`src/rtl/et_peak_finder_if.sv`:
```
// rtl/et_peak_finder_if.sv - ET/veto sample stream bundle for et_peak_finder
interface et_peak_finder_if;
    logic [15:0] et_sum;
    logic [15:0] veto_in;
    logic [16:0] et_out;
    logic [15:0] veto_out;

    modport master (
        output et_sum,
        output veto_in,
        input  et_out,
        input  veto_out
    );

    modport slave (
        input  et_sum,
        input  veto_in,
        output et_out,
        output veto_out
    );
endinterface

```
`src/rtl/et_peak_finder.sv`:
```
// rtl/et_peak_finder.sv - 3-tap ET local-maximum finder with hold-off
// Optional PEAK_CNT_EN adds cnt_clr/peak_cnt saturating peak counter.
module et_peak_finder #(
    parameter int HOLDOFF = 8,
    parameter int CNT_W   = 16
) (
    input  logic               clk,
    input  logic               reset,
    input  logic               en,
    input  logic [15:0]        et_min,
`ifdef PEAK_CNT_EN
    input  logic               cnt_clr,
    output logic [CNT_W-1:0]   peak_cnt,
`endif
    output logic               busy,
    et_peak_finder_if.slave    bus
);
    typedef enum logic [1:0] {IDLE, ARMED, HOLD} state_t;

    localparam logic [CNT_W-1:0] HOLD_LOAD = (HOLDOFF > 0) ? CNT_W'(HOLDOFF - 1) : '0;

    logic [15:0]      d0, d1, d2;
    logic [15:0]      v0, v1;
    state_t           state, state_nxt;
    logic [CNT_W-1:0] cnt, cnt_nxt;
    logic             above;
    logic             pk;

    // d1 is the candidate; d2 is older, d0 newer, so >= on d0 keeps only a plateau's first sample
    assign above = d1 > et_min;
    assign pk    = en && above && (d1 > d2) && (d1 >= d0) && (state != HOLD);

    always_ff @(posedge clk or negedge reset) begin
        if (!reset) begin
            d0           <= '0;
            d1           <= '0;
            d2           <= '0;
            v0           <= '0;
            v1           <= '0;
            bus.et_out   <= '0;
            bus.veto_out <= '0;
        end else begin
            d0           <= bus.et_sum;
            d1           <= d0;
            d2           <= d1;
            v0           <= bus.veto_in;
            v1           <= v0;
            bus.et_out   <= {pk, d1};
            bus.veto_out <= v1;
        end
    end

    always_ff @(posedge clk or negedge reset) begin
        if (!reset) begin
            state <= IDLE;
            cnt   <= '0;
            busy  <= 1'b0;
        end else begin
            state <= state_nxt;
            cnt   <= cnt_nxt;
            busy  <= (state_nxt == HOLD);
        end
    end

    always_comb begin
        state_nxt = state;
        cnt_nxt   = cnt;
        if (!en) begin
            state_nxt = IDLE;
            cnt_nxt   = '0;
        end else begin
            case (state)
                HOLD: begin
                    if (cnt == '0) begin
                        state_nxt = above ? ARMED : IDLE;
                    end else begin
                        cnt_nxt = cnt - 1'b1;
                    end
                end
                default: begin
                    if (pk && (HOLDOFF > 0)) begin
                        state_nxt = HOLD;
                        cnt_nxt   = HOLD_LOAD;
                    end else begin
                        state_nxt = above ? ARMED : IDLE;
                    end
                end
            endcase
        end
    end

`ifdef PEAK_CNT_EN
    always_ff @(posedge clk or negedge reset) begin
        if (!reset) begin
            peak_cnt <= '0;
        end else if (cnt_clr) begin
            peak_cnt <= '0;
        end else if (pk && (peak_cnt != '1)) begin
            peak_cnt <= peak_cnt + 1'b1;
        end
    end
`endif
endmodule

```
`src/flat_wrapper.sv`:
```
// flat-port wrapper written by rule: the top's interface ports become plain ports
module et_peak_finder_flat 
#(
    parameter int HOLDOFF = 8,
    parameter int CNT_W   = 16
)
  (clk, reset, en, et_min, busy, bus_et_sum, bus_veto_in, bus_et_out, bus_veto_out);
  et_peak_finder_if bus_i ();
  input  logic clk;
  input  logic reset;
  input  logic en;
  input  logic [15:0] et_min;
  output logic busy;
  input wire logic [$bits(bus_i.et_sum)-1:0] bus_et_sum;
  input wire logic [$bits(bus_i.veto_in)-1:0] bus_veto_in;
  output wire logic [$bits(bus_i.et_out)-1:0] bus_et_out;
  output wire logic [$bits(bus_i.veto_out)-1:0] bus_veto_out;
  assign bus_i.et_sum = bus_et_sum;
  assign bus_i.veto_in = bus_veto_in;
  assign bus_et_out = bus_i.et_out;
  assign bus_veto_out = bus_i.veto_out;
  et_peak_finder #(.HOLDOFF(HOLDOFF), .CNT_W(CNT_W)) u_core (.clk(clk), .reset(reset), .en(en), .et_min(et_min), .busy(busy), .bus(bus_i));
endmodule
```
`config.mk`:
```
export PLATFORM = asap7
export DESIGN_NAME = et_peak_finder_flat
export DESIGN_NICKNAME = d
export VERILOG_FILES = /design/src/rtl/et_peak_finder_if.sv /design/src/rtl/et_peak_finder.sv /design/src/flat_wrapper.sv
export SDC_FILE = /design/constraint.sdc
export NUM_CORES = 1
export LEC_CHECK = 0
export ABC_AREA = 1
export ABC_CLOCK_PERIOD_IN_PS = 450
export BUFFER_PORTS_ARGS = -buffer_cell BUFx2_ASAP7_75t_R
export CAP_MARGIN = 25
export CORE_ASPECT_RATIO = 0.75
export CORE_UTILIZATION = 45
export CORNER = TC
export CTS_CLUSTER_SIZE = 25
export DETAILED_ROUTE_END_ITERATION = 12
export HOLD_SLACK_MARGIN = 12.0
export PLACE_DENSITY_LB_ADDON = 0.08
export SYNTH_ARGS = -nofsm -noshare
export SYNTH_HDL_FRONTEND = slang
export SYNTH_SLANG_ARGS = --single-unit
export TNS_END_PERCENT = 1
```
`constraint.sdc`:
```
# times in ps, capacitances in fF
create_clock -name clk -period 450 [get_ports clk]
set_input_delay 45 -clock clk [delete_from_list [all_inputs] [get_ports clk]]
set_output_delay 45 -clock clk [all_outputs]
set_load 3 [all_outputs]
```
==> results of run 1 <==
-- power breakdown --
part | internal [mW] | switching, mW
combinational | 0.0628 | 0.0797
sequential | 0.243 | 0.0151
clock | 0.199 | 0.146
-- repair_timing --
item / 4_1_cts / 5_1_grt
hold buffers: 131 / 2
setup buffers: 0 / 0
endpoints found under the hold margin: 80 / 2
resized for setup: 0 / 0
-- flip-flops by register name, indices dropped and copies added, names as in the netlist --
name	cells
u_core.d1	16
u_core.bus.et_out	17
u_core.v0	16
u_core.d0	16
u_core.v1	16
u_core.bus.veto_out	16
u_core.busy	1
u_core.cnt	16
u_core.state	1
-- path summary, 6_finish.rpt --
check,startpoint,end,slack (ps),depth (start not counted)
setup / recovery,u_core.d1[3]$_DFF_PN0_,u_core.state[0]$_DFF_PN0_,55,10
hold / removal,reset,u_core.bus.veto_out[13]$_DFF_PN0_,21,5
setup reg to reg,u_core.d1[3]$_DFF_PN0_,u_core.state[0]$_DFF_PN0_,55,10
hold reg to reg,u_core.v1[3]$_DFF_PN0_,u_core.bus.veto_out[3]$_DFF_PN0_,42,1
max in group asynchronous,reset,u_core.cnt[14]$_DFFE_PN0P_,316,7
min in group clk,bus_veto_in[6],u_core.v0[6]$_DFF_PN0_,27,5
-- metal layers --
layer | up-vias | global-route usage (%)
M5 | 0 | 2.96
M1 | 2223 | -
M4 | 66 | 3.13
M6 | 0 | 0
M2 | 3094 | 16.2
M7 | - | 0
M3 | 180 | 15.2
-- cell type report --
| cell class | count | area, µm² |
|---|---|---|
| repair buffers | 225 | 17.1 |
| multi-input cells | 291 | 36.8 |
| well taps | 90 | 2.62 |
| clock inverters | 11 | 1.33 |
| flip-flops and latches | 115 | 43.6 |
| inverters | 137 | 6.42 |
| fillers | 1011 | 80.6 |
| tie cells | 115 | 5.03 |
| clock buffers | 21 | 4.05 |
-- worst min-delay path, delay by kind of cell --
| kind | cells | cell delay [ps] |
|---|---|---|
| buf+inv | 5 | 82 |
-- cells by family after synthesis --
group / Yosys count / share of synthesized area, %
simple gates: 163 / 22.2
buf+inv: 158 / 10.6
flops: 115 / 48.5
compound gates: 81 / 10.5
xor+xnor: 37 / 6.73
fa+ha+maj: 10 / 1.46
other cells: 1 / 0.0487
-- layout by cell type, fill, tap and decap left out, types with 3 or more instances in the layout --
cell type,count
DFFASRHQNx1,115
XOR2x1,5
TIEHIx1,115
NAND2x2,17
BUFx3,5
BUFx2,217
NAND2x1,39
MAJx2,10
INVx2,15
OA21x2,10
AOI21x1,27
NAND3x2,11
NOR3x2,3
NAND3x1,12
OAI21x1,26
AND3x1,3
NOR2x1,54
XNOR2x1,3
OAI22x1,4
XNOR2x2,12
INVx6,3
NOR2x2,6
XOR2x2,17
AO21x1,8
BUFx10,19
INVx1,117
AOI22x1,4
INVx5,5
NOR3x1,6
INVx4,4
INVx3,3
AND2x2,5
==> flow_summary.toml, run 1 <==
[outcome]
outcome = "finished clean"

[routing]
ant_nets = 0
drt_pass1_iterations = 3
wirelength_um = 1520
wl_m4_um = 100
drc = 0
wl_per_cell_um = 1.51
wl_m2_um = 594
vias = 5563
dr_wl_m3_um = 750
via_per_inst = 5.54
first_iter_violations = 57
top_layer = "M5"

[placement]
placed_cell_area_um2 = 102
portBuffers = 84
gp_congestion = 0.521
dp_cells = 840
dp_slack_ps = 59.0
dp_hpwl_um = 1100

[yosys]
synth_top_cell_by_area = "DFFASRHQNx1"
synth_cell_types = 39
yosysTopAreaCellShare_pct = 48.5
ys_seq_elements = 115
synth_common_cells = "INVx1 (117), DFFASRHQNx1 (115), NOR2x1 (54), NAND2x1 (39), AOI21x1 (27)"
syn_avg_cell_area_um2 = 0.159
ys_seq_area_share_pct = 48.5
yosys-top-cells-area = "DFFASRHQNx1 (48%), INVx1 (5.7%), NOR2x1 (5.3%), NAND2x1 (3.8%), NAND3x2 (3.6%)"
netlist_area_um2 = 89.9
ys.warnings.count = 1
synthCells = 565
async_reset_ff_share_pct = 100
ys.flop_type = "DFFASRHQNx1"
yosysMostFrequentCell = "INVx1"

[final_layout]
fin_util_pct = 59.2
diodes = 0
nets = 953
stdcell_count = 1005
final_area_um2 = 117
drive_gt1_share_pct = 40.7
syn2layout_area_growth_pct = 30.1

[global_route]
track_usage_pct = 7.62
overflow = 0
grt_pass1_vias = 5552
grt_pass1_wl_um = 2530
grt_start_max_net_pins = 33

[cts]
clockBufferDepth = 2
path_clk_slew_ps = 17
cts_buffers = 17
htreeDepth = 4
cts_sinks = 115
cts_tree = "built"
worstSkewPairLatency_ps = 85
ctsRootBufferMaster = "BUFx4"

[worst_setup_path]
critical_path_class = "flip-flop to flip-flop"
endpoint_kind = "flip-flop"
cp-start-kind = "flip-flop"
crit_required_ps = 514
max_stage_delay_ps = 101
path_delay_family = "simple AND/OR/NAND/NOR gates"
critPathMostFrequentCell = "OAI21x1"
cp.arrival_ps = 459
cp_max_fo = 9
worst-path-buf-inv = 1
cp_cell_sequence = "XOR2x1 -> NAND2x1 -> NOR2x1 -> OAI21x1 -> AOI21x1 -> OAI21x1 -> NOR3x2 -> NOR2x2 -> BUFx6f -> AND3x4"
slowest_stage = "DFFASRHQNx1"

[die]
core-area_um2 = 197
die_h_um = 14.2
num_rows = 45
die_w_um = 18.3
die_area_um2 = 261
io_pins = 85
initial_core_util_pct = 45.5

[sta]
maxSlewViolCount = 0
finalSetupViolations = 0
fin_hold_ws_ps = 20.9
period_share_pct = 87.8
finalHoldViolCount = 0
worst_clock_skew_ps = 6.99
min_period_ps = 395
rsz0062_at_grt = "false"
timing.fmax_mhz = 2530
tightest_slew_ps = 108
timing.setup.tns_ps = 0
max_slew_margin_pct = 66.4
layout_setup_ws_ps = 54.9

[power]
power_leakage_nw = 76.9
p_per_area_nw_per_um2 = 6380
vdd_drop_max_uv = 2750
totalPowerFinal_mw = 0.746

[job]
max-cap-violations = 0

[hold_path]
hold_path.class = "input port to asynchronous set/reset pin"
Power figures use the tool's default switching activity.
==> inputs of run 2 (changes only) <==
Settings changed: CORE_ASPECT_RATIO 0.75 to unset.
==> flow_summary.toml, run 2 (synthesis gave the netlist of run 1 again) <==
[final_layout]
syn2layout_area_growth_pct = 30.1
multi_input_area_um2 = 36.8
drive_gt1_share_pct = 40.6
regMostFlops = "u_core.bus.et_out"
ff_latch_area_um2 = 43.6
layout_commonest_cell = "BUFx2"
diodes = 0
nets = 952
final_cell_mix = "BUFx2 (217), INVx1 (117), DFFASRHQNx1 (115), TIEHIx1 (115), NOR2x1 (54)"
largest_reg_flops = 17
nFillCells = 1034

[power]
totalPowerFinal_mw = 0.740
power_leakage_nw = 75.9
vdd_drop_max_uv = 3180
p_per_area_nw_per_um2 = 6330

[outcome]
outcome = "finished clean"

[cts]
worstSkewPairLatency_ps = 84
path_clk_slew_ps = 16
cts_sinks = 115
cts_tree = "built"
cts_buffers = 17
ctsRootBufferMaster = "BUFx4"
htreeDepth = 4
clockBufferDepth = 2
cts_resized = 0

[routing]
via_per_inst = 5.47
vias = 5572
first_iter_violations = 77
drc = 0
wl_per_cell_um = 1.50
wirelength_um = 1530
ant_nets = 0
drt_pass1_iterations = 3

[job]
max-cap-violations = 0

[worst_setup_path]
cp_max_fo = 16
cp-start-kind = "flip-flop"
r2r_start = "u_core.cnt[3]$_DFFE_PN0P_"
reg2reg_slack_ps = 55
startpoint = "u_core.cnt[3]$_DFFE_PN0P_"
crit_required_ps = 512
endpoint_kind = "flip-flop"
cp.arrival_ps = 457
critical_path_class = "flip-flop to flip-flop"

[placement]
gp_congestion = 0.543
dp_hpwl_um = 1060
portBuffers = 84
dp_slack_ps = 55.6

[sta]
min_period_ps = 395
maxSlewViolCount = 0
worst_clock_skew_ps = 6.08
finalSetupViolations = 0
fin_hold_ws_ps = 25.7
timing.setup.tns_ps = 0
period_share_pct = 87.9
finalHoldViolCount = 0
timing.fmax_mhz = 2530
layout_setup_ws_ps = 54.6
max_slew_margin_pct = 26.0
rsz0062_at_grt = "false"
tightest_slew_ps = 237

[die]
die_area_um2 = 260
io_pins = 85
num_rows = 52
die_h_um = 16.1
initial_core_util_pct = 45.4
die_w_um = 16.1
core-area_um2 = 198

[global_route]
grt_pass1_vias = 5593
grt_pass1_wl_um = 2550
overflow = 0
track_usage_pct = 7.65
grt_start_max_net_pins = 51

[hold_path]
hold_path.class = "input port to flip-flop"
hold_path.startpoint = "en"
run 2: cell count changes in the layout (fill, tap and decap cells not counted):
cell / delta
INVx6: +4
INVx5: -3
BUFx10: -2
BUFx16f: -2
CKINVDCx6p67: +2
INVx3: +2
BUFx3: -1
BUFx6f: +1
CKINVDCx5p33: -1
INVx4: -1
run 2: cell type report:
cell class	count	area share, %
sequential	115	37.3
multi-input combinational	291	31.4
timing repair buffer	224	14.2
inverter	137	5.49
tie	115	4.30
clock buffer	18	3.05
tap	104	2.59
clock inverter	14	1.65
run 2: what timing repair did:
item	4_1_cts	5_1_grt
endpoints found under the hold margin	89	0
setup buffers	0	0
setup endpoints to repair	0	0
hold buffers	134	0
run 2: path summary, 6_finish.rpt:
kind                                               to  cells past startpoint
max                        u_core.cnt[14]$_DFFE_PN0P_                     11
min                        u_core.cnt[15]$_DFFE_PN0P_                      4
max reg2reg                u_core.cnt[14]$_DFFE_PN0P_                     11
min reg2reg                    u_core.v1[3]$_DFF_PN0_                      1
max in group asynchronous      u_core.v1[6]$_DFF_PN0_                      5
min in group asynchronous      u_core.d0[0]$_DFF_PN0_                      5
run 2: report_power, final:
group | switching (mW) | internal (mW)
sequential | 0.0149 | 0.243
combinational | 0.0798 | 0.0616
clock | 0.156 | 0.184
run 2: layer usage:
metal | wire length (µm) | global-route usage (%)
M2 | 549 | 15.2
M3 | 816 | 16.4
M4 | 105 | 3.23
M5 | 58 | 2.51
M6 | 0 | 0
M7 | 0 | 0
run 2: critical path, cell delays in order (launching register included):
cell	delay [ps]
DFFASRHQNx1	80
NAND2x2	26
NOR2x2	20
NAND3x2	25
NOR3x2	29
NAND3x2	28
NOR2x1	24
NAND2x1	25
OAI21x1	18
NAND2x2	51
OAI21x1	25
NAND2x2	17
run 2: per-stage QoR:
step	util, %	instances	area, µm²
6_report	59.1	1018	117
5_1_grt	59.1	1018	117
4_1_cts	59.1	1018	117
3_5_place_dp	51.4	852	102
3_3_place_gp	51.4	852	102
2_1_floorplan	-	679	94.9
==> inputs of run 3 (changes only) <==
Settings changed: CELL_PAD_IN_SITES_DETAIL_PLACEMENT set to 1, CELL_PAD_IN_SITES_GLOBAL_PLACEMENT set to 1.
==> flow_summary.toml, run 3 (synthesis gave the netlist of run 1 again) <==
[outcome]
outcome = "finished clean"

[die]
core-area_um2 = 198
initial_core_util_pct = 45.4
die_h_um = 16.1
die_w_um = 16.1
die_area_um2 = 260
io_pins = 85
num_rows = 52

[worst_setup_path]
rr_worst_depth = 11
endpoint_kind = "flip-flop"
crit_required_ps = 511
cp_max_fo = 16
critPathMostFrequentCell = "NAND2x1"
cp-start-kind = "flip-flop"
slowest_stage = "DFFASRHQNx1"
critical_path_class = "flip-flop to flip-flop"
r2r_start = "u_core.d1[3]$_DFF_PN0_"
path_delay_family = "simple AND/OR/NAND/NOR gates"
cp_cell_sequence = "XOR2x1 -> NAND2x1 -> OR2x2 -> NOR3x1 -> NAND2x1 -> OAI21x1 -> INVx1 -> NAND2x1 -> NAND2x2 -> OAI21x1 -> NAND2x2"
cp.arrival_ps = 455
crit-reg2reg-capture = "u_core.cnt[14]$_DFFE_PN0P_"
worst-path-buf-inv = 1
reg2reg_slack_ps = 57
max_stage_delay_ps = 100

[cts]
cts_hold_buf = 131
cts_sinks = 115
cts_tree = "built"
ctsRootBufferMaster = "BUFx4"
cts_buffers = 17
worstSkewPairLatency_ps = 85
path_clk_slew_ps = 15
cts_resized = 0
postCtsSetupBuffers = 0
htreeDepth = 4
clockBufferDepth = 2

[global_route]
overflow = 0
track_usage_pct = 8.59
grt_start_max_net_pins = 57
grt_pass1_wl_um = 2890
grt_pass1_vias = 6045

[hold_path]
hold_path.class = "input port to asynchronous set/reset pin"

[final_layout]
fin_util_pct = 59.2
layout_commonest_cell = "BUFx2"
final_cell_mix = "BUFx2 (215), INVx1 (117), DFFASRHQNx1 (115), TIEHIx1 (115), NOR2x1 (54)"
nets = 948
syn2layout_area_growth_pct = 30.3
diodes = 0
regMostFlops = "u_core.bus.et_out"
largest_reg_flops = 17
nFillCells = 1431
ff_latch_area_um2 = 43.6
multi_input_area_um2 = 36.8
drive_gt1_share_pct = 40.3

[job]
max-cap-violations = 0

[placement]
portBuffers = 84
gp_congestion = 0.541
dp_hpwl_um = 1140

[power]
vdd_drop_max_uv = 2660
totalPowerFinal_mw = 0.732
p_per_area_nw_per_um2 = 6250
power_leakage_nw = 75.2

[sta]
max_slew_margin_pct = 39.5
rsz0062_at_grt = "false"
tightest_slew_ps = 194
finalHoldViolCount = 0
worst_clock_skew_ps = 7.26
maxSlewViolCount = 0
finalSetupViolations = 0
timing.setup.tns_ps = 0
min_period_ps = 393
fin_hold_ws_ps = 16.8
timing.fmax_mhz = 2540
period_share_pct = 87.4

[routing]
via_per_inst = 5.59
vias = 5665
ant_nets = 0
wl_per_cell_um = 1.68
first_iter_violations = 95
wirelength_um = 1710
drt_pass1_iterations = 3
drc = 0
==> run 3: cell count changes in the layout (fill, tap and decap cells not counted) <==
cell          change
INVx4             -1
CKINVDCx5p33      +3
INVx6             -5
INVx5             +3
BUFx6f            -2
BUFx2             -2
==> run 3: worst max-delay path by stage <==
stage | from | end | slack [ps] | cells after the start
2_1_floorplan | u_core.cnt[3]$_DFFE_PN0P_ | u_core.cnt[10]$_DFFE_PN0P_ | 89 | 12
3_3_place_gp | u_core.d1[3]$_DFF_PN0_ | u_core.cnt[11]$_DFFE_PN0P_ | 64 | 11
3_5_place_dp | u_core.d1[3]$_DFF_PN0_ | u_core.cnt[9]$_DFFE_PN0P_ | 53 | 11
4_1_cts | u_core.d1[3]$_DFF_PN0_ | u_core.cnt[14]$_DFFE_PN0P_ | 51 | 11
5_1_grt | u_core.d1[3]$_DFF_PN0_ | u_core.cnt[10]$_DFFE_PN0P_ | 35 | 11
6_report | u_core.d1[3]$_DFF_PN0_ | u_core.cnt[14]$_DFFE_PN0P_ | 57 | 11
==> run 3: through the flow <==
stage	instance area, µm²	cells	setup slack [ps]
after global placement	102	851	64.4
final	117	1014	56.6
after floorplan	94.9	679	89.5
after detailed placement	102	851	53.1
after CTS	117	1014	50.9
after global routing	117	1014	35.4
==> run 3: area by class of cell <==
class                      count  area share, %
clock buffer                  18           2.94
clock inverter                14           2.15
inverter                     137           5.48
multi-input combinational    291           31.4
sequential                   115           37.2
tap                          104           2.59
tie                          115           4.30
timing repair buffer         220           13.9
==> run 3: power breakdown <==
part,switching [mW],total [mW],internal [mW]
combinational,0.0804,0.142,0.0611
clock,0.155,0.332,0.177
sequential,0.0154,0.259,0.243
==> run 3: metal layers <==
layer	up-vias	share of wire, %	global-route usage (%)	routed length (µm)
M3	234	55	19.0	940
M1	2210	-	-	-
M6	0	0	0	0
M5	0	3.7	2.63	63
M7	-	0	0	0
M4	67	7.0	3.24	119
M2	3154	34	16.9	583
==> run 3: worst reg2reg max path: stages, from the launching register on <==
cell	delay, ps
DFFASRHQNx1	100
XOR2x1	46
NAND2x1	24
OR2x2	24
NOR3x1	12
NAND2x1	17
OAI21x1	20
INVx1	20
NAND2x1	17
NAND2x2	46
OAI21x1	28
NAND2x2	17
